===== src/rtl/gfx_vram_writer_if.sv =====
// gfx_vram_writer_if
// Groups the signals of the VRAM write queue:
//   - the CPU request side: i_req_valid, o_req_ready, i_req_addr, i_req_data
//     and, when GFX_VRAM_WRITER_AUTOINC_EN is defined, i_req_autoinc;
//   - the VGA arbitration input i_free_vbus_b;
//   - the VRAM pin side: o_vaddr, o_vdata, o_vdata_oe, o_vwe_b, o_vbus_own;
//   - status: o_busy, o_fifo_level.
// slave  : the writer block (drives the o_* signals).
// master : the surroundings (CPU decoder, VGA generator, pins).
// FIFO_DEPTH must match the writer so that o_fifo_level has the same width.
interface gfx_vram_writer_if #(
    parameter int FIFO_DEPTH = 4
);
    localparam int LW = $clog2(FIFO_DEPTH) + 1;

    logic          i_req_valid;
    logic          o_req_ready;
    logic [15:0]   i_req_addr;
    logic [7:0]    i_req_data;
`ifdef GFX_VRAM_WRITER_AUTOINC_EN
    logic          i_req_autoinc;
`endif
    logic          i_free_vbus_b;
    logic [15:0]   o_vaddr;
    logic [7:0]    o_vdata;
    logic          o_vdata_oe;
    logic          o_vwe_b;
    logic          o_vbus_own;
    logic          o_busy;
    logic [LW-1:0] o_fifo_level;

    modport slave (
        input  i_req_valid,
        input  i_req_addr,
        input  i_req_data,
`ifdef GFX_VRAM_WRITER_AUTOINC_EN
        input  i_req_autoinc,
`endif
        input  i_free_vbus_b,
        output o_req_ready,
        output o_vaddr,
        output o_vdata,
        output o_vdata_oe,
        output o_vwe_b,
        output o_vbus_own,
        output o_busy,
        output o_fifo_level
    );

    modport master (
        output i_req_valid,
        output i_req_addr,
        output i_req_data,
`ifdef GFX_VRAM_WRITER_AUTOINC_EN
        output i_req_autoinc,
`endif
        output i_free_vbus_b,
        input  o_req_ready,
        input  o_vaddr,
        input  o_vdata,
        input  o_vdata_oe,
        input  o_vwe_b,
        input  o_vbus_own,
        input  o_busy,
        input  o_fifo_level
    );
endinterface


===== src/rtl/gfx_vram_writer.sv =====
// gfx_vram_writer
// Queues CPU write requests (address + byte) in a small FIFO and replays them
// onto the shared VRAM bus, only starting a write while the VGA generator
// reports the bus free (i_free_vbus_b low). Each write is SETUP (1 cycle),
// STROBE (WE_CYCLES cycles, o_vwe_b low), HOLD (1 cycle); from HOLD the next
// queued write may start immediately without passing through IDLE.
// Ports:
//   i_clk  - system clock (shared with the VGA generator)
//   i_rst  - asynchronous, active-high reset
//   bus    - gfx_vram_writer_if.slave: request handshake, bus-free input,
//            VRAM address/data/strobe outputs, busy and FIFO level
// Optional feature: define GFX_VRAM_WRITER_AUTOINC_EN to add i_req_autoinc;
// an autoinc push targets last pushed address + 1 (first one lands at 0).
module gfx_vram_writer #(
    parameter int FIFO_DEPTH = 4,
    parameter int WE_CYCLES  = 1
) (
    input logic                  i_clk,
    input logic                  i_rst,
    gfx_vram_writer_if.slave     bus
);
    localparam int PW = $clog2(FIFO_DEPTH);
    localparam int LW = PW + 1;

    typedef enum logic [1:0] {
        ST_IDLE   = 2'd0,
        ST_SETUP  = 2'd1,
        ST_STROBE = 2'd2,
        ST_HOLD   = 2'd3
    } state_t;

    logic [23:0]   mem_r [FIFO_DEPTH];
    logic [PW-1:0] wr_ptr_r;
    logic [PW-1:0] rd_ptr_r;
    logic [LW-1:0] level_r;
    logic [LW-1:0] level_nxt_s;
    logic          push_s;
    logic          pop_s;
    logic          fifo_empty_s;
    logic [15:0]   push_addr_s;

    state_t        state_r;
    state_t        state_nxt_s;
    logic [1:0]    strb_cnt_r;
    logic          strb_last_s;

    logic          vwe_b_s;
    logic          oe_s;
    logic          own_s;

    logic          ready_r;
    logic          vwe_b_r;
    logic          oe_r;
    logic          own_r;
    logic          busy_r;
    logic [15:0]   vaddr_r;
    logic [7:0]    vdata_r;

    assign fifo_empty_s = (level_r == {LW{1'b0}});
    assign push_s       = bus.i_req_valid & ready_r;
    assign strb_last_s  = (strb_cnt_r == 2'(WE_CYCLES - 1));

`ifdef GFX_VRAM_WRITER_AUTOINC_EN
    logic [15:0] last_addr_r;

    // Autoinc pushes continue from the previously pushed address (wraps at 16'hFFFF).
    always_comb begin
        push_addr_s = bus.i_req_addr;
        if (bus.i_req_autoinc) begin
            push_addr_s = last_addr_r + 16'd1;
        end else begin
            push_addr_s = bus.i_req_addr;
        end
    end

    // Last pushed address; resets to 16'hFFFF so the first autoinc push hits 0.
    always_ff @(posedge i_clk or posedge i_rst) begin
        if (i_rst) begin
            last_addr_r <= 16'hFFFF;
        end else if (push_s) begin
            last_addr_r <= push_addr_s;
        end
    end
`else
    assign push_addr_s = bus.i_req_addr;
`endif

    // FIFO storage; contents need no reset because level/pointers gate every read.
    always_ff @(posedge i_clk) begin
        if (push_s) begin
            mem_r[wr_ptr_r] <= {push_addr_s, bus.i_req_data};
        end
    end

    // Occupancy after this edge; push and pop together leave it unchanged.
    always_comb begin
        level_nxt_s = level_r;
        case ({push_s, pop_s})
            2'b10:   level_nxt_s = level_r + {{(LW-1){1'b0}}, 1'b1};
            2'b01:   level_nxt_s = level_r - {{(LW-1){1'b0}}, 1'b1};
            default: level_nxt_s = level_r;
        endcase
    end

    // FIFO pointers and level; pointers wrap naturally because depth is a power of two.
    always_ff @(posedge i_clk or posedge i_rst) begin
        if (i_rst) begin
            wr_ptr_r <= {PW{1'b0}};
            rd_ptr_r <= {PW{1'b0}};
            level_r  <= {LW{1'b0}};
        end else begin
            if (push_s) begin
                wr_ptr_r <= wr_ptr_r + {{(PW-1){1'b0}}, 1'b1};
            end
            if (pop_s) begin
                rd_ptr_r <= rd_ptr_r + {{(PW-1){1'b0}}, 1'b1};
            end
            level_r <= level_nxt_s;
        end
    end

    // FSM state register.
    always_ff @(posedge i_clk or posedge i_rst) begin
        if (i_rst) begin
            state_r <= ST_IDLE;
        end else begin
            state_r <= state_nxt_s;
        end
    end

    // Strobe length counter: runs only inside STROBE, cleared everywhere else.
    always_ff @(posedge i_clk or posedge i_rst) begin
        if (i_rst) begin
            strb_cnt_r <= 2'd0;
        end else if ((state_r == ST_STROBE) && !strb_last_s) begin
            strb_cnt_r <= strb_cnt_r + 2'd1;
        end else begin
            strb_cnt_r <= 2'd0;
        end
    end

    // FSM next state; a write is only started (pop) at the IDLE/HOLD decision edge.
    always_comb begin
        state_nxt_s = state_r;
        pop_s       = 1'b0;
        case (state_r)
            ST_IDLE: begin
                if (!fifo_empty_s && !bus.i_free_vbus_b) begin
                    pop_s       = 1'b1;
                    state_nxt_s = ST_SETUP;
                end else begin
                    state_nxt_s = ST_IDLE;
                end
            end
            ST_SETUP: begin
                state_nxt_s = ST_STROBE;
            end
            ST_STROBE: begin
                if (strb_last_s) begin
                    state_nxt_s = ST_HOLD;
                end else begin
                    state_nxt_s = ST_STROBE;
                end
            end
            ST_HOLD: begin
                if (!fifo_empty_s && !bus.i_free_vbus_b) begin
                    pop_s       = 1'b1;
                    state_nxt_s = ST_SETUP;
                end else begin
                    state_nxt_s = ST_IDLE;
                end
            end
            default: begin
                state_nxt_s = ST_IDLE;
            end
        endcase
    end

    // Bus control decoded from the next state so the registered pins line up with the state.
    always_comb begin
        vwe_b_s = 1'b1;
        oe_s    = 1'b0;
        own_s   = 1'b0;
        case (state_nxt_s)
            ST_IDLE: begin
                vwe_b_s = 1'b1;
                oe_s    = 1'b0;
                own_s   = 1'b0;
            end
            ST_SETUP, ST_HOLD: begin
                vwe_b_s = 1'b1;
                oe_s    = 1'b1;
                own_s   = 1'b1;
            end
            ST_STROBE: begin
                vwe_b_s = 1'b0;
                oe_s    = 1'b1;
                own_s   = 1'b1;
            end
            default: begin
                vwe_b_s = 1'b1;
                oe_s    = 1'b0;
                own_s   = 1'b0;
            end
        endcase
    end

    // Registered outputs; address/data load on pop and otherwise hold their last value.
    always_ff @(posedge i_clk or posedge i_rst) begin
        if (i_rst) begin
            ready_r <= 1'b1;
            vwe_b_r <= 1'b1;
            oe_r    <= 1'b0;
            own_r   <= 1'b0;
            busy_r  <= 1'b0;
            vaddr_r <= 16'h0000;
            vdata_r <= 8'h00;
        end else begin
            ready_r <= (level_nxt_s < LW'(FIFO_DEPTH));
            vwe_b_r <= vwe_b_s;
            oe_r    <= oe_s;
            own_r   <= own_s;
            busy_r  <= (level_nxt_s != {LW{1'b0}}) || (state_nxt_s != ST_IDLE);
            if (pop_s) begin
                vaddr_r <= mem_r[rd_ptr_r][23:8];
                vdata_r <= mem_r[rd_ptr_r][7:0];
            end
        end
    end

    assign bus.o_req_ready  = ready_r;
    assign bus.o_vaddr      = vaddr_r;
    assign bus.o_vdata      = vdata_r;
    assign bus.o_vdata_oe   = oe_r;
    assign bus.o_vwe_b      = vwe_b_r;
    assign bus.o_vbus_own   = own_r;
    assign bus.o_busy       = busy_r;
    assign bus.o_fifo_level = level_r;
endmodule

===== src/flat_wrapper.sv =====
// flat-port wrapper written by rule: the top's interface ports become plain ports
module gfx_vram_writer_flat 
#(
    parameter int FIFO_DEPTH = 4,
    parameter int WE_CYCLES  = 1
)
  (i_clk, i_rst, bus_i_req_valid, bus_i_req_addr, bus_i_req_data, bus_i_free_vbus_b, bus_o_req_ready, bus_o_vaddr, bus_o_vdata, bus_o_vdata_oe, bus_o_vwe_b, bus_o_vbus_own, bus_o_busy, bus_o_fifo_level);
  gfx_vram_writer_if #(.FIFO_DEPTH(FIFO_DEPTH)) bus_i ();
  input logic i_clk;
  input logic i_rst;
  input wire logic [$bits(bus_i.i_req_valid)-1:0] bus_i_req_valid;
  input wire logic [$bits(bus_i.i_req_addr)-1:0] bus_i_req_addr;
  input wire logic [$bits(bus_i.i_req_data)-1:0] bus_i_req_data;
  input wire logic [$bits(bus_i.i_free_vbus_b)-1:0] bus_i_free_vbus_b;
  output wire logic [$bits(bus_i.o_req_ready)-1:0] bus_o_req_ready;
  output wire logic [$bits(bus_i.o_vaddr)-1:0] bus_o_vaddr;
  output wire logic [$bits(bus_i.o_vdata)-1:0] bus_o_vdata;
  output wire logic [$bits(bus_i.o_vdata_oe)-1:0] bus_o_vdata_oe;
  output wire logic [$bits(bus_i.o_vwe_b)-1:0] bus_o_vwe_b;
  output wire logic [$bits(bus_i.o_vbus_own)-1:0] bus_o_vbus_own;
  output wire logic [$bits(bus_i.o_busy)-1:0] bus_o_busy;
  output wire logic [$bits(bus_i.o_fifo_level)-1:0] bus_o_fifo_level;
  assign bus_i.i_req_valid = bus_i_req_valid;
  assign bus_i.i_req_addr = bus_i_req_addr;
  assign bus_i.i_req_data = bus_i_req_data;
  assign bus_i.i_free_vbus_b = bus_i_free_vbus_b;
  assign bus_o_req_ready = bus_i.o_req_ready;
  assign bus_o_vaddr = bus_i.o_vaddr;
  assign bus_o_vdata = bus_i.o_vdata;
  assign bus_o_vdata_oe = bus_i.o_vdata_oe;
  assign bus_o_vwe_b = bus_i.o_vwe_b;
  assign bus_o_vbus_own = bus_i.o_vbus_own;
  assign bus_o_busy = bus_i.o_busy;
  assign bus_o_fifo_level = bus_i.o_fifo_level;
  gfx_vram_writer #(.FIFO_DEPTH(FIFO_DEPTH), .WE_CYCLES(WE_CYCLES)) u_core (.i_clk(i_clk), .i_rst(i_rst), .bus(bus_i));
endmodule

===== config.mk =====
export PLATFORM = ihp-sg13g2
export DESIGN_NAME = gfx_vram_writer_flat
export DESIGN_NICKNAME = d
export VERILOG_FILES = /design/src/rtl/gfx_vram_writer_if.sv /design/src/rtl/gfx_vram_writer.sv /design/src/flat_wrapper.sv
export SDC_FILE = /design/constraint.sdc
export NUM_CORES = 1
export LEC_CHECK = 0
export BUFFER_PORTS_ARGS = -buffer_cell sg13g2_buf_2
export CORE_ASPECT_RATIO = 1.4
export CORE_MARGIN = 18
export CORE_UTILIZATION = 50
export CTS_CLUSTER_DIAMETER = 150
export CTS_CLUSTER_SIZE = 8
export DETAILED_ROUTE_END_ITERATION = 6
export PLACE_DENSITY = 0.72
export SYNTH_ARGS = -nofsm -noshare
export SYNTH_HDL_FRONTEND = slang
export SYNTH_SLANG_ARGS = --single-unit
export TNS_END_PERCENT = 50

===== constraint.sdc =====
create_clock -name i_clk -period 1.4 [get_ports i_clk]
set_clock_uncertainty 0.15 [all_clocks]
set_input_delay 0.28 -clock i_clk [delete_from_list [all_inputs] [get_ports i_clk]]
set_output_delay 0.28 -clock i_clk [all_outputs]
set_load 0.005 [all_outputs]

===== ihp-sg13g2_excerpts/config.mk =====
# From ihp-sg13g2/config.mk (excerpt)
# A value set with ?= is a default, which the design's own settings replace.
export DONT_USE_CELLS += \
sg13g2_lgcp_1 \
sg13g2_sighold \
sg13g2_slgcp_1 \
sg13g2_dfrbp_2
export IO_PLACER_V ?= Metal2
export IO_PLACER_H ?= Metal3
export MIN_ROUTING_LAYER    ?= Metal2
export MAX_ROUTING_LAYER    ?= Metal5

===== ihp-sg13g2_excerpts/tech.lef =====
# From ihp-sg13g2/lef/sg13g2_tech.lef (excerpt)
LAYER Metal1
  TYPE ROUTING ;
  DIRECTION HORIZONTAL ;
  PITCH 0.42 ;
  WIDTH 0.16 ;
END Metal1
LAYER Metal2
  TYPE ROUTING ;
  DIRECTION VERTICAL ;
  PITCH 0.48 ;
  WIDTH 0.20 ;
END Metal2
LAYER Metal3
  TYPE ROUTING ;
  DIRECTION HORIZONTAL ;
  PITCH 0.42 ;
  WIDTH 0.20 ;
END Metal3
LAYER Metal4
  TYPE ROUTING ;
  DIRECTION VERTICAL ;
  PITCH 0.48 ;
  WIDTH 0.20 ;
END Metal4
LAYER Metal5
  TYPE ROUTING ;
  DIRECTION HORIZONTAL ;
  PITCH 0.42 ;
  WIDTH 0.20 ;
END Metal5
# From ihp-sg13g2/lef/sg13g2_stdcell.lef (excerpt)
SITE CoreSite
  CLASS CORE ;
  SIZE 0.48 BY 3.78 ;
END CoreSite

===== ihp-sg13g2_excerpts/setRC.tcl =====
# From ihp-sg13g2/setRC.tcl (excerpt)
# Resistance in kohm and capacitance in pF, per um of wire. Final timing uses extracted values instead.
set_layer_rc -layer Metal2 -resistance 2.53519E-03 -capacitance 1.69121E-04
set_layer_rc -layer Metal3 -resistance 1.54329E-03 -capacitance 1.82832E-04
set_layer_rc -layer Metal4 -resistance 6.31424E-04 -capacitance 1.66454E-04
set_layer_rc -layer Metal5 -resistance 6.84051E-04 -capacitance 8.57431E-05
set_wire_rc -signal -resistance 2.07259E-03 -capacitance 1.73072E-04
set_wire_rc -clock -resistance 2.48603E-03 -capacitance 1.44812E-04

===== ihp-sg13g2_excerpts/cells.lib =====
/* Excerpt of the cell library that the flow read, with its values unchanged. It holds, for a
   selection of cell families, the type with the most instances after synthesis (run 1). Some cells
   of the worst setup path after layout (run 1) are included. Some of that path's arcs have their
   delay table, in full. Everything else is left out. */
/* ihp-sg13g2/lib/sg13g2_stdcell_typ_1p20V_25C.lib */
library (sg13g2_stdcell_typ_1p20V_25C) {
  delay_model : table_lookup;
  capacitive_load_unit (1,pf);
  leakage_power_unit : "1pW";
  time_unit : "1ns";
  voltage_unit : "1V";
  input_threshold_pct_fall : 50;
  input_threshold_pct_rise : 50;
  nom_temperature : 25;
  nom_voltage : 1.2;
  output_threshold_pct_fall : 50;
  output_threshold_pct_rise : 50;
  slew_lower_threshold_pct_fall : 20;
  slew_lower_threshold_pct_rise : 20;
  slew_upper_threshold_pct_fall : 80;
  slew_upper_threshold_pct_rise : 80;
  operating_conditions (sg13g2_stdcell_typ_1p20V_25C) {
    process : 1;
    temperature : 25;
    voltage : 1.2;
  }
  lu_table_template (TIMING_DELAY_7x7ds1) {
    variable_1 : input_net_transition;
    variable_2 : total_output_net_capacitance;
  }
  cell (sg13g2_buf_8) {
    area : 23.5872;
    cell_leakage_power : 692.69;
    pin (X) {
      direction : "output";
      function : "A";
      timing () {
        related_pin : "A";
        timing_sense : positive_unate;
        timing_type : combinational;
        cell_rise (TIMING_DELAY_7x7ds1) {
          index_1 ("0.0186, 0.0966, 0.174, 0.3294, 0.6408, 1.263, 2.5074");
          index_2 ("0.001, 0.1872, 0.312, 0.5184, 0.864, 1.44, 2.4");
          values ( \
            "0.0558704, 0.128711, 0.172578, 0.244419, 0.365035, 0.565099, 0.898737", \
            "0.0936785, 0.167695, 0.211413, 0.283443, 0.403843, 0.604508, 0.938082", \
            "0.118276, 0.194256, 0.23788, 0.309986, 0.430223, 0.630608, 0.964049", \
            "0.153844, 0.234287, 0.277558, 0.348997, 0.468887, 0.668695, 1.00243", \
            "0.202884, 0.292883, 0.335451, 0.406911, 0.526009, 0.725633, 1.05896", \
            "0.269509, 0.377137, 0.419155, 0.489546, 0.608051, 0.806617, 1.13888", \
            "0.359444, 0.487487, 0.536873, 0.606497, 0.725066, 0.923544, 1.25452" \
          );
        }
      }
    }
    pin (A) {
      direction : "input";
      capacitance : 0.00856578;
      rise_capacitance : 0.00870885;
      fall_capacitance : 0.00842272;
    }
  }
  cell (sg13g2_dfrbpq_1) {
    area : 48.9888;
    cell_leakage_power : 510.516;
    pin (Q) {
      direction : "output";
      function : "IQ";
    }
    pin (CLK) {
      direction : "input";
      capacitance : 0.00276968;
      rise_capacitance : 0.00296935;
      fall_capacitance : 0.00253673;
    }
    pin (D) {
      direction : "input";
      capacitance : 0.00141962;
      rise_capacitance : 0.00140953;
      fall_capacitance : 0.00142972;
    }
    pin (RESET_B) {
      direction : "input";
      capacitance : 0.00508666;
      rise_capacitance : 0.00509659;
      fall_capacitance : 0.00507838;
    }
    ff (IQ,IQN) {
      clear : "RESET_B'";
      clocked_on : "CLK";
      next_state : "D";
    }
  }
  cell (sg13g2_inv_1) {
    area : 5.4432;
    cell_leakage_power : 63.0032;
    pin (Y) {
      direction : "output";
      function : "!(A)";
    }
    pin (A) {
      direction : "input";
      capacitance : 0.00286745;
      rise_capacitance : 0.0029192;
      fall_capacitance : 0.00281571;
    }
  }
  cell (sg13g2_mux2_1) {
    area : 18.144;
    cell_leakage_power : 246.339;
    pin (X) {
      direction : "output";
      function : "(!S*A0)+(S*A1)";
    }
    pin (A0) {
      direction : "input";
      capacitance : 0.00278055;
      rise_capacitance : 0.00282301;
      fall_capacitance : 0.00273808;
    }
    pin (A1) {
      direction : "input";
      capacitance : 0.00288461;
      rise_capacitance : 0.0029269;
      fall_capacitance : 0.00284232;
    }
    pin (S) {
      direction : "input";
      capacitance : 0.00505031;
      rise_capacitance : 0.00509659;
      fall_capacitance : 0.00500403;
    }
  }
  cell (sg13g2_nor3_2) {
    area : 16.3296;
    pin (Y) {
      direction : "output";
      function : "!(A+B+C)";
      timing () {
        related_pin : "C";
        timing_sense : negative_unate;
        timing_type : combinational;
        cell_rise (TIMING_DELAY_7x7ds1) {
          index_1 ("0.0186, 0.0966, 0.174, 0.3294, 0.6408, 1.263, 2.5074");
          index_2 ("0.001, 0.0468, 0.078, 0.1296, 0.216, 0.36, 0.6");
          values ( \
            "0.0462979, 0.253526, 0.390759, 0.617562, 0.997037, 1.62928, 2.68308", \
            "0.0695274, 0.282839, 0.420789, 0.648393, 1.02916, 1.66096, 2.71514", \
            "0.0837911, 0.313448, 0.451341, 0.678827, 1.05892, 1.69223, 2.74592", \
            "0.103388, 0.372808, 0.514885, 0.74282, 1.1224, 1.75539, 2.80949", \
            "0.131708, 0.469908, 0.631673, 0.872589, 1.25616, 1.88833, 2.94145", \
            "0.171893, 0.606864, 0.806901, 1.08925, 1.50625, 2.1514, 3.20189", \
            "0.229713, 0.794729, 1.05377, 1.40776, 1.91268, 2.63493, 3.73142" \
          );
        }
      }
    }
    pin (A) {
      direction : "input";
      capacitance : 0.00575969;
      rise_capacitance : 0.00569391;
      fall_capacitance : 0.00582547;
    }
    pin (B) {
      direction : "input";
      capacitance : 0.0057518;
      rise_capacitance : 0.00575015;
      fall_capacitance : 0.00575344;
    }
    pin (C) {
      direction : "input";
      capacitance : 0.00557185;
      rise_capacitance : 0.00574315;
      fall_capacitance : 0.00540054;
    }
  }
  cell (sg13g2_xnor2_1) {
    area : 14.5152;
    cell_leakage_power : 194.767;
    pin (Y) {
      direction : "output";
      function : "!(A^B)";
    }
    pin (A) {
      direction : "input";
      capacitance : 0.00562179;
      rise_capacitance : 0.00565498;
      fall_capacitance : 0.0055886;
    }
    pin (B) {
      direction : "input";
      capacitance : 0.00508831;
      rise_capacitance : 0.00510961;
      fall_capacitance : 0.00506701;
    }
  }
}

Cells and area after synthesis (run 1), for the excerpt's cell types
Instances and area: dfrbpq_1 (number 135, total area 6613.5 µm²); mux2_1 (number 121, total area 2195.4 µm²); buf_8 (number 9, total area 212.3 µm²); xnor2_1 (number 7, total area 101.6 µm²); inv_1 (number 7, total area 38.1 µm²); nor3_2 (number 1, total area 16.3 µm²); types not in the excerpt (24) (number 68, total area 1418.9 µm²); total (number 348, total area 10596.1 µm²).

Slew, load and delay along the final worst setup path (run 1)
Loads are pin plus wire capacitance. Wire resistance can move a delay away from a plain table lookup.

Path type: reg2reg. Launch clock arrival: 0.3651 ns.

Arc by arc: dfrbpq_1 (pins CLK to Q, edge in and out rise to rise, input wire delay 0.0000 ns, input transition 0.0220 ns, output load 0.0155 pF, cell delay 0.2002 ns, arrival at the output 0.5653 ns); xnor2_1 (pins A to Y, edge in and out rise to rise, input wire delay 0.0002 ns, input transition 0.0713 ns, output load 0.0134 pF, cell delay 0.1474 ns, arrival at the output 0.7130 ns); inv_2 (pins A to Y, edge in and out rise to fall, input wire delay 0.0001 ns, input transition 0.1380 ns, output load 0.0163 pF, cell delay 0.0711 ns, arrival at the output 0.7842 ns); nor3_2 (pins C to Y, edge in and out fall to rise, input wire delay 0.0003 ns, input transition 0.0506 ns, output load 0.0097 pF, cell delay 0.0958 ns, arrival at the output 0.8802 ns); buf_8 (pins A to X, edge in and out rise to rise, input wire delay 0.0001 ns, input transition 0.0980 ns, output load 0.0510 pF, cell delay 0.1139 ns, arrival at the output 0.9942 ns); buf_2 (pins A to X, edge in and out rise to rise, input wire delay 0.0004 ns, input transition 0.0401 ns, output load 0.0566 pF, cell delay 0.1494 ns, arrival at the output 1.1440 ns); mux2_1 (pins S to X, edge in and out rise to fall, input wire delay 0.0024 ns, input transition 0.1216 ns, output load 0.0033 pF, cell delay 0.1856 ns, arrival at the output 1.3320 ns).

Arrival time: 1.3321 ns. Required time: 1.4949 ns. Path slack: 0.1629 ns.

==> results of run 1 <==
## routing by layer
metal / vias to the layer above / global-route usage
Metal5: - / 0
Metal4: 0 / 0
Metal3: 37 / 0.1035
Metal2: 1498 / 0.2033
Metal1: 1827 / -
## logic make-up after synthesis
group / count (synthesis) / synth area share
muxes: 145 / 0.2935
xor gates and xnor gates: 8 / 0.01096
DFF: 135 / 0.6241
buffers and inverters: 28 / 0.04058
AOI/OAI and AO/OA: 8 / 0.007705
and+or+nand+nor: 23 / 0.02243
other: 1 / 0.0006849
## flip-flops by register name (all words and copies together), names as in the netlist
register	cells
u_core.bus.o_busy	1
u_core.bus.o_fifo_level	3
u_core.bus.o_req_ready	1
u_core.bus.o_vaddr	16
u_core.bus.o_vdata	8
u_core.bus.o_vdata_oe	1
u_core.bus.o_vwe_b	1
u_core.mem_r	96
u_core.rd_ptr_r	2
u_core.state_r	2
u_core.strb_cnt_r	2
u_core.wr_ptr_r	2
## per-stage QoR
step,std cells,area [µm²],total power (W)
after floorplan,443,11290,0.01173
after global placement,522,11870,0.01264
after detailed placement,522,11870,0.01280
after CTS,603,13820,0.01765
after global routing,603,13820,0.01826
final,603,13820,0.01752
## layout by cell type (no fill, tap or decap), drive strengths merged, types with 2 or more instances in the layout
cell / Yosys / final
and2: 2 / 2
xnor2: 7 / 7
dfrbpq: 135 / 135
nand2: 3 / 3
mux2: 121 / 121
nor3: 6 / 6
tiehi: 1 / 96
dlygate4sd3: 0 / 25
mux4: 24 / 24
inv: 8 / 15
o21ai: 4 / 4
and3: 2 / 2
nand2b: 2 / 2
buf: 20 / 148
nor2: 4 / 4
a21oi: 2 / 2
## power breakdown
| part | total (W) | switching [W] | internal, W |
|---|---|---|---|
| clock network | 0.00477 | 0.00138 | 0.00340 |
| registers | 0.00864 | 0.000728 | 0.00791 |
| logic | 0.00411 | 0.00138 | 0.00273 |
## final cells by class
type	instances	area, µm²
clock buffer	49	1504
clock inverter	7	38.10
fill	908	6996
inverter	8	45.36
multi-input combinational	184	3545
sequential	135	6613
tie	96	696.7
timing repair buffer	124	1381
## final timing paths
check                                             end  slack (ns)  cells past startpoint
worst max-delay path            u_core.bus.o_vaddr[5]        0.16                      6
worst min register to register   u_core.strb_cnt_r[0]        0.16                      1
min in group i_clk                 u_core.wr_ptr_r[1]        0.09                      4
max in group asynchronous       u_core.bus.o_vdata[6]        0.73                      3
worst min-delay path            u_core.bus.o_vdata[3]        0.03                      2
worst max register to register  u_core.bus.o_vaddr[5]        0.16                      6
==> impl_metrics.yaml, run 1 <==
drt:
  wire_per_inst_um: 28.37
  wl_metal3_mm: 6.753
  firstDrtPassIters: 4
  top_layer_used: "Metal4"
  wl_metal2_mm: 10.14
  metal4WireLength_um: 217
  wl_mm: 17.11
  viasPerCell: 5.575
  drc: 0
  ant_nets: 0
  drtIter0Drc: 200
  dr_total_vias: 3362
grt:
  gr-usage-all-layers: 0.07323
  grt_max_degree: 17
  antenna_found_initial: 0
  overflow: 0
  grt_pass1_wl_mm: 27.12
  grt_pass1_vias: 3833
setup_path:
  cp_data_arrival_time_ns: 1.33
  reg2reg_from: "u_core.state_r[1]"
  critPathMaxFanout: 8
  startpoint_type: "register"
  crit_slowest_cell: "dfrbpq_1"
  crit_path_end_kind: "register"
  slowest_delay_ns: 0.20
  path_buf_inv: 3
  cp_top_family: "buffers and inverters"
  cp_data_required_time_ns: 1.49
  crit_chain: "xnor2_1 > inv_2 > nor3_2 > buf_8 > buf_2 > mux2_1"
  startpoint: "u_core.state_r[1]"
  crit_type: "reg -> reg"
placement:
  post-dp-hpwl_mm: 12.15
  place_congestion: 0.4919
  post-place-ws_ns: 0.04345
  port_buffers: 59
power:
  power_density_mw_per_mm2: 1268
  ir_drop_mv: 34.45
  leakage_nw: 563.0
synth:
  ys_seq_area_frac: 0.6241
  synth_seq_cells: 135
  yosys_warnings: 1
  synth_top_area_cell: "dfrbpq_1"
  synth.top_cells.by_count: "dfrbpq_1, mux2_1, mux4_1"
  synthTopCellsByArea: "dfrbpq_1, mux2_1, mux4_1, buf_8, xnor2_1"
  synthCells: 348
  avgSynthCellArea_um2: 30.45
  netlist.area_leader.share: 0.6241
  ys.flop_type: "dfrbpq_1"
  synth.most_common_cell: "dfrbpq_1"
  netlist_area_mm2: 0.01060
  synthDistinctLibCells: 30
timing:
  fanout_violations: 1
  finalSetupViolCount: 0
  rsz0062_at_grt: "no"
  fin_crit_ns: 1.237
  fmax_ghz: 0.8083
  post-route-period-util: 0.8837
  tightest_slew_ns: 0.2697
  setup_tns_ns: 0
  hold_slack_ns: 0.02839
  slew_violations: 0
  setup_slack_ns: 0.1629
  slew_headroom: 0.8924
  hold_viol: 0
die:
  rows: 45
  ioPinCount: 60
  core-area_mm2: 0.02082
  tap-cell-count: 0
  die_x_um: 159.0
  initial_core_util: 0.5089
  die-area_mm2: 0.03312
  dieHeight_um: 208.2
finish:
  nets: 626
  area_growth_pct: 30.46
  drive_above_1_share: 0.2305
  insertedDiodeCount: 0
  finish.utilization: 0.6640
cts:
  cts_buffers: 49
  cts_resized: 0
  cts.clk_slew.worst_paths_ns: 0.02
  cts_hold_buf: 25
  cts_sinks: 135
  h-tree-depth: 5
  cts_setup_buffers: 0
  clockRootBuffer: "buf_8"
  cts_max_path_buffers: 3
  clk_latency_ns: 0.37
  tritoncts: "done"
run_status:
  status: "finished with violations"
  violations: "max-fanout violations"
run:
  max-cap-violations: 0
worst_hold_path:
  hold_class: "in -> async"
Note: power is estimated with default switching activity, not from simulation.
==> run 2: changes to the inputs <==
--- a/config.mk
+++ b/config.mk
@@ -6,13 +6,12 @@
 export NUM_CORES = 1
 export LEC_CHECK = 0
 export BUFFER_PORTS_ARGS = -buffer_cell sg13g2_buf_2
-export CORE_ASPECT_RATIO = 1.4
+export CORE_ASPECT_RATIO = 0.8
 export CORE_MARGIN = 18
-export CORE_UTILIZATION = 50
+export CORE_UTILIZATION = 35
 export CTS_CLUSTER_DIAMETER = 150
 export CTS_CLUSTER_SIZE = 8
 export DETAILED_ROUTE_END_ITERATION = 6
-export PLACE_DENSITY = 0.72
 export SYNTH_ARGS = -nofsm -noshare
 export SYNTH_HDL_FRONTEND = slang
 export SYNTH_SLANG_ARGS = --single-unit
==> run 2 against run 1 <==
Net effect:
- the run still ends with max-fanout violations unresolved
- global-route usage is 1.6 points lower
- largest cell class unchanged
- clock-buffer cell count stayed put
- non-clock buffer count is 1 higher
- first-iteration DRC count is 40% lower
- cell area is 1.5% higher
- setup slack worse by 0.084 ns
- combinational power is 5.6% higher
- wire length is 6.6% higher
- critical path type is now in -> reg
- via count is 1.9% higher
==> impl_metrics.yaml, run 2 (synthesis results as in run 1) <==
die:
  die_x_um: 230.5
  initial_core_util: 0.3614
  core-area_mm2: 0.02932
  ioPinCount: 60
  dieHeight_um: 191.6
  tap-cell-count: 0
  die-area_mm2: 0.04418
  rows: 40
setup_path:
  crit_type: "in -> reg"
  rrSetupSlack_ns: 0.17
  startpoint_type: "primary input"
  crit_path_end_kind: "register"
  reg2regPathDepth: 3
  r2r-end: "u_core.bus.o_vdata[4]"
  critPathMaxFanout: 8
  reg2reg_from: "u_core.rd_ptr_r[0]"
  cp_data_arrival_time_ns: 1.41
  cp_data_required_time_ns: 1.49
placement:
  post-dp-hpwl_mm: 13.07
  post-place-ws_ns: 0.06465
  place_congestion: 0.4824
  placedInstanceArea_mm2: 0.01207
  port_buffers: 59
drt:
  viasPerCell: 5.671
  ant_nets: 0
  wl_mm: 18.24
  drc: 0
  firstDrtPassIters: 4
  dr_total_vias: 3425
  drtIter0Drc: 120
  wire_per_inst_um: 30.21
timing:
  slew_violations: 0
  tightest_slew_ns: 0.2426
  slew_headroom: 0.9032
  rsz0062_at_grt: "no"
  setup_tns_ns: 0
  setup_slack_ns: 0.07893
  fanout_violations: 1
  fmax_ghz: 0.7570
  hold_viol: 0
  fin_crit_ns: 1.321
  finalSetupViolCount: 0
  post-route-period-util: 0.9436
finish:
  final_cell_mix: "dfrbpq_1, mux2_1, tiehi, buf_2, buf_8"
  largest_reg_flops: 96
  drive_above_1_share: 0.2334
  fillerInstances: 1586
  insertedDiodeCount: 0
  stdcell_area_mm2: 0.01404
  nets: 627
  largest_register: "u_core.mem_r"
  area_growth_pct: 32.48
  layout_commonest_cell: "dfrbpq_1"
grt:
  gr-usage-all-layers: 0.05730
  overflow: 0
  grt_pass1_vias: 3907
  antenna_found_initial: 0
  grt_pass1_wl_mm: 28.61
  grt_max_degree: 17
cts:
  cts_max_path_buffers: 3
  cts.clk_slew.worst_paths_ns: 0.02
  cts_hold_buf: 26
  h-tree-depth: 5
  cts_buffers: 49
  cts_resized: 0
  cts_setup_buffers: 0
  tritoncts: "done"
  clk_latency_ns: 0.37
  cts_sinks: 135
  clockRootBuffer: "buf_8"
power:
  leakage_nw: 1080
  ir_drop_mv: 21.75
  power_density_mw_per_mm2: 1266
run:
  max-cap-violations: 0
run_status:
  violations: "max-fanout violations"
  status: "finished with violations"
worst_hold_path:
  hold_class: "in -> async"
[run 2: cell count changes in the layout (fill, tap and decap cells not counted)]
| cell | delta |
|---|---|
| buf_2 | -9 |
| buf_16 | +2 |
| buf_8 | +8 |
| buf_4 | +1 |
| buf_1 | -2 |
| dlygate4sd3_1 | +1 |
[run 2: power by group]
group,internal [W],switching [W]
Combinational,0.00289,0.00145
Clock,0.00340,0.00141
Sequential,0.00791,0.000722
[run 2: worst max-delay path, stage by stage]
cell and delay (ns):
dlygate4sd3_1 0.35, buf_2 0.09, nor2b_2 0.12, nand2_2 0.10
nor2_2 0.13, buf_16 0.12, buf_8 0.09, mux2_1 0.16
[run 2: final cells by class]
class	instances	area [µm²]	area share
Sequential cell	135	6613	0.4711
Clock inverter	7	38.10	0.002714
Clock buffer	49	1504	0.1071
Timing Repair Buffer	125	1595	0.1136
Inverter	8	45.36	0.003231
Multi-Input combinational cell	184	3545	0.2526
Tie cell	96	696.7	0.04963
[run 2: worst max-delay path by stage]
stage               startpoint                  end  cells after the start
6_report       bus_i_req_valid   u_core.mem_r[1][6]                      8
5_1_grt        bus_i_req_valid   u_core.mem_r[1][6]                      8
4_1_cts        bus_i_req_valid   u_core.mem_r[1][6]                      8
3_5_place_dp   bus_i_req_valid   u_core.mem_r[1][6]                      7
3_3_place_gp   bus_i_req_valid  u_core.mem_r[1][16]                      7
2_1_floorplan            i_rst    u_core.bus.o_busy                      1
[run 2: metrics by stage]
stage	std cells	utilization	hold slack [ns]	power (W)
after floorplan	443	-	0.1245	0.01173
after global placement	522	0.4117	0.1362	0.01292
after detailed placement	522	0.4117	0.1520	0.01302
after CTS	604	0.4788	0.07087	0.01794
after global routing	604	0.4788	0.08130	0.01860
final	604	0.4788	0.09344	0.01778
[run 2: layer usage]
layer,vias to the layer above,GRT usage,wire length [µm]
Metal1,1826,-,-
Metal2,1565,0.1325,9260
Metal3,34,0.1003,8790
Metal4,0,0,193
Metal5,-,0,0
==> run 3: changes to the inputs <==
--- a/config.mk
+++ b/config.mk
@@ -8,10 +8,11 @@
 export BUFFER_PORTS_ARGS = -buffer_cell sg13g2_buf_2
 export CORE_ASPECT_RATIO = 0.8
 export CORE_MARGIN = 18
-export CORE_UTILIZATION = 35
+export CORE_UTILIZATION = 50
 export CTS_CLUSTER_DIAMETER = 150
 export CTS_CLUSTER_SIZE = 8
 export DETAILED_ROUTE_END_ITERATION = 6
+export PLACE_DENSITY = 0.72
 export SYNTH_ARGS = -nofsm -noshare
 export SYNTH_HDL_FRONTEND = slang
 export SYNTH_SLANG_ARGS = --single-unit
==> constraint.sdc (replaced) <==
create_clock -name i_clk -period 1.4 [get_ports i_clk]
set_clock_uncertainty 0.15 [all_clocks]
set_input_delay 0.21 -clock i_clk [delete_from_list [all_inputs] [get_ports i_clk]]
set_output_delay 0.21 -clock i_clk [all_outputs]
set_load 0.005 [all_outputs]
==> run 3 against run 2 <==
Net effect:
- the flow still finishes with violations (max-fanout violations)
- critical endpoint is now u_core.mem_r[1][15]
- die area shrank 25%
- sequential share of layout area grew 0.58 points
- largest cell class unchanged
- via count shrank 0.70%
- global-route usage grew 1.5 points
- wire length shrank 6.0%
- combinational power shrank 4%
- total power shrank 1.1%
- sequential cell count is the same
- cell area shrank 1.2%
- setup slack lost 0.016 ns
- worst hold slack lost 0.043 ns
==> impl_metrics.yaml, run 3 (synthesis results as in run 1) <==
drt:
  metal4WireLength_um: 83
  firstDrtPassIters: 4
  drtIter0Drc: 95
  ant_nets: 0
  wl_metal3_mm: 7.807
  wire_per_inst_um: 28.50
  wl_mm: 17.15
  wl_metal2_mm: 9.263
  viasPerCell: 5.650
  dr_total_vias: 3401
  drc: 0
placement:
  port_buffers: 59
  post-dp-hpwl_mm: 12.16
  place_congestion: 0.4771
  dp.cells: 520
power:
  internal_power_w: 0.01408
  p_comb_frac: 0.237
  power_density_mw_per_mm2: 1268
  swShare: 0.1995
  power_frac_seq: 0.491
  p_switching_w: 0.003509
  ir_drop_mv: 9.093
  clock_power_share: 0.272
  leakage_nw: 564.9
finish:
  area_growth_pct: 30.87
  insertedDiodeCount: 0
  layout.cells.non_filler: 602
  largest_reg_flops: 96
  layout_commonest_cell: "dfrbpq_1"
  largest_register: "u_core.mem_r"
  drive_above_1_share: 0.2292
  final_cell_mix: "dfrbpq_1, mux2_1, tiehi, buf_2, buf_8"
  fillerInstances: 895
  nets: 625
setup_path:
  critPathMaxFanout: 5
  path_buf_inv: 3
  cp_data_arrival_time_ns: 1.43
  crit_chain: "dlygate4sd3_1 > buf_2 > nor2b_2 > nand2_2 > nor2_2 > buf_1 > mux2_1"
  slowest_delay_ns: 0.35
  startpoint: "bus_i_req_valid"
  startpoint_type: "primary input"
  crit_path_end_kind: "register"
  crit_end: "u_core.mem_r[1][15]"
  reg2regPathDepth: 6
  rrSetupSlack_ns: 0.09
  cp_data_required_time_ns: 1.49
  crit_slowest_cell: "dlygate4sd3_1"
  cp.depth: 7
  r2r-end: "u_core.rd_ptr_r[1]"
  reg2reg_from: "u_core.state_r[1]"
  crit_type: "in -> reg"
  cp_top_family: "buffers and inverters"
timing:
  fin_crit_ns: 1.337
  post-route-period-util: 0.9550
  fanout_violations: 1
  slew_violations: 0
  tightest_slew_ns: 0.2745
  fmax_ghz: 0.7479
  finalSetupViolCount: 0
  hold_viol: 0
  slew_headroom: 0.8905
  rsz0062_at_grt: "no"
  setup_tns_ns: 0
grt:
  grt_pass1_vias: 3870
  gr-usage-all-layers: 0.07261
  antenna_found_initial: 0
  grt_pass1_wl_mm: 27.43
  grt_max_degree: 17
  overflow: 0
cts:
  h-tree-depth: 5
  cts_max_path_buffers: 3
  cts.clk_slew.worst_paths_ns: 0.02
  cts_sinks: 135
  clk_latency_ns: 0.37
  cts_buffers: 49
  clockRootBuffer: "buf_8"
  tritoncts: "done"
run_status:
  violations: "max-fanout violations"
  status: "finished with violations"
die:
  initial_core_util: 0.5082
  dieHeight_um: 166.2
  ioPinCount: 60
  rows: 34
  core-area_mm2: 0.02085
  tap-cell-count: 0
  die-area_mm2: 0.03303
  die_x_um: 198.8
worst_hold_path:
  hold_class: "in -> async"
run:
  max-cap-violations: 0
## run 3: cell types whose count changed in the layout (fill, tap and decap cells not counted), sizes merged
| cell | previous run | this run |
|---|---|---|
| buf | 148 | 146 |
## run 3: how the worst min path moves through the flow
| stage | start | end | cells past startpoint |
|---|---|---|---|
| after floorplan | u_core.strb_cnt_r[0] | u_core.strb_cnt_r[0] | 1 |
| after global placement | u_core.strb_cnt_r[0] | u_core.strb_cnt_r[0] | 1 |
| after detailed placement | u_core.state_r[0] | u_core.bus.o_vwe_b | 2 |
| final | i_rst | u_core.bus.o_vdata_oe | 2 |
| after CTS | i_rst | u_core.bus.o_vdata_oe | 2 |
| after global routing | i_rst | u_core.bus.o_vdata_oe | 2 |
## run 3: timing repair
item | CTS | global route
resized for setup | 0 | 2
hold endpoints to repair | 100 | 0
setup buffers | 0 | 0
hold buffers | 26 | 0
endpoints found under the setup margin | 0 | 8
## run 3: final cells by class
| class | count | area (µm²) | area share |
|---|---|---|---|
| Sequential cell | 135 | 6613 | 0.4769 |
| Timing Repair Buffer | 123 | 1424 | 0.1027 |
| Inverter | 8 | 45.36 | 0.003271 |
| Tie cell | 96 | 696.7 | 0.05024 |
| Clock inverter | 7 | 38.10 | 0.002748 |
| Clock buffer | 49 | 1504 | 0.1085 |
| Multi-Input combinational cell | 184 | 3545 | 0.2557 |
## run 3: per-layer routing
| layer | part of all wire | GRT usage | vias up |
|---|---|---|---|
| Metal3 | 0.46 | 0.1197 | 26 |
| Metal4 | 0.0048 | 0 | 0 |
| Metal5 | 0 | 0 | - |
| Metal1 | - | - | 1821 |
| Metal2 | 0.54 | 0.1762 | 1554 |
## run 3: power groups by stage
stage / clock [W] / combinational, W / sequential [W]
2_1_floorplan: 0 / 0.00334 / 0.00839
3_3_place_gp: 0 / 0.00408 / 0.00861
3_5_place_dp: 0 / 0.00415 / 0.00868
4_1_cts: 0.00482 / 0.00424 / 0.00865
5_1_grt: 0.00503 / 0.00453 / 0.00879
6_report: 0.00478 / 0.00417 / 0.00863
## run 3: metrics by stage
stage / hold slack [ns] / instance area [µm²] / utilization / total power, W / setup WS (ns)
finish: 0.05078 / 13870 / 0.6651 / 0.01759 / 0.06299
global route: 0.05954 / 13870 / 0.6651 / 0.01836 / 0.004591
CTS: 0.04258 / 13860 / 0.6647 / 0.01770 / 0.03880
detailed placement: 0.1526 / 11890 / 0.5704 / 0.01283 / 0.04465
global placement: 0.1368 / 11890 / 0.5704 / 0.01269 / 0.09426
floorplan: 0.1245 / 11290 / - / 0.01173 / 0.1535
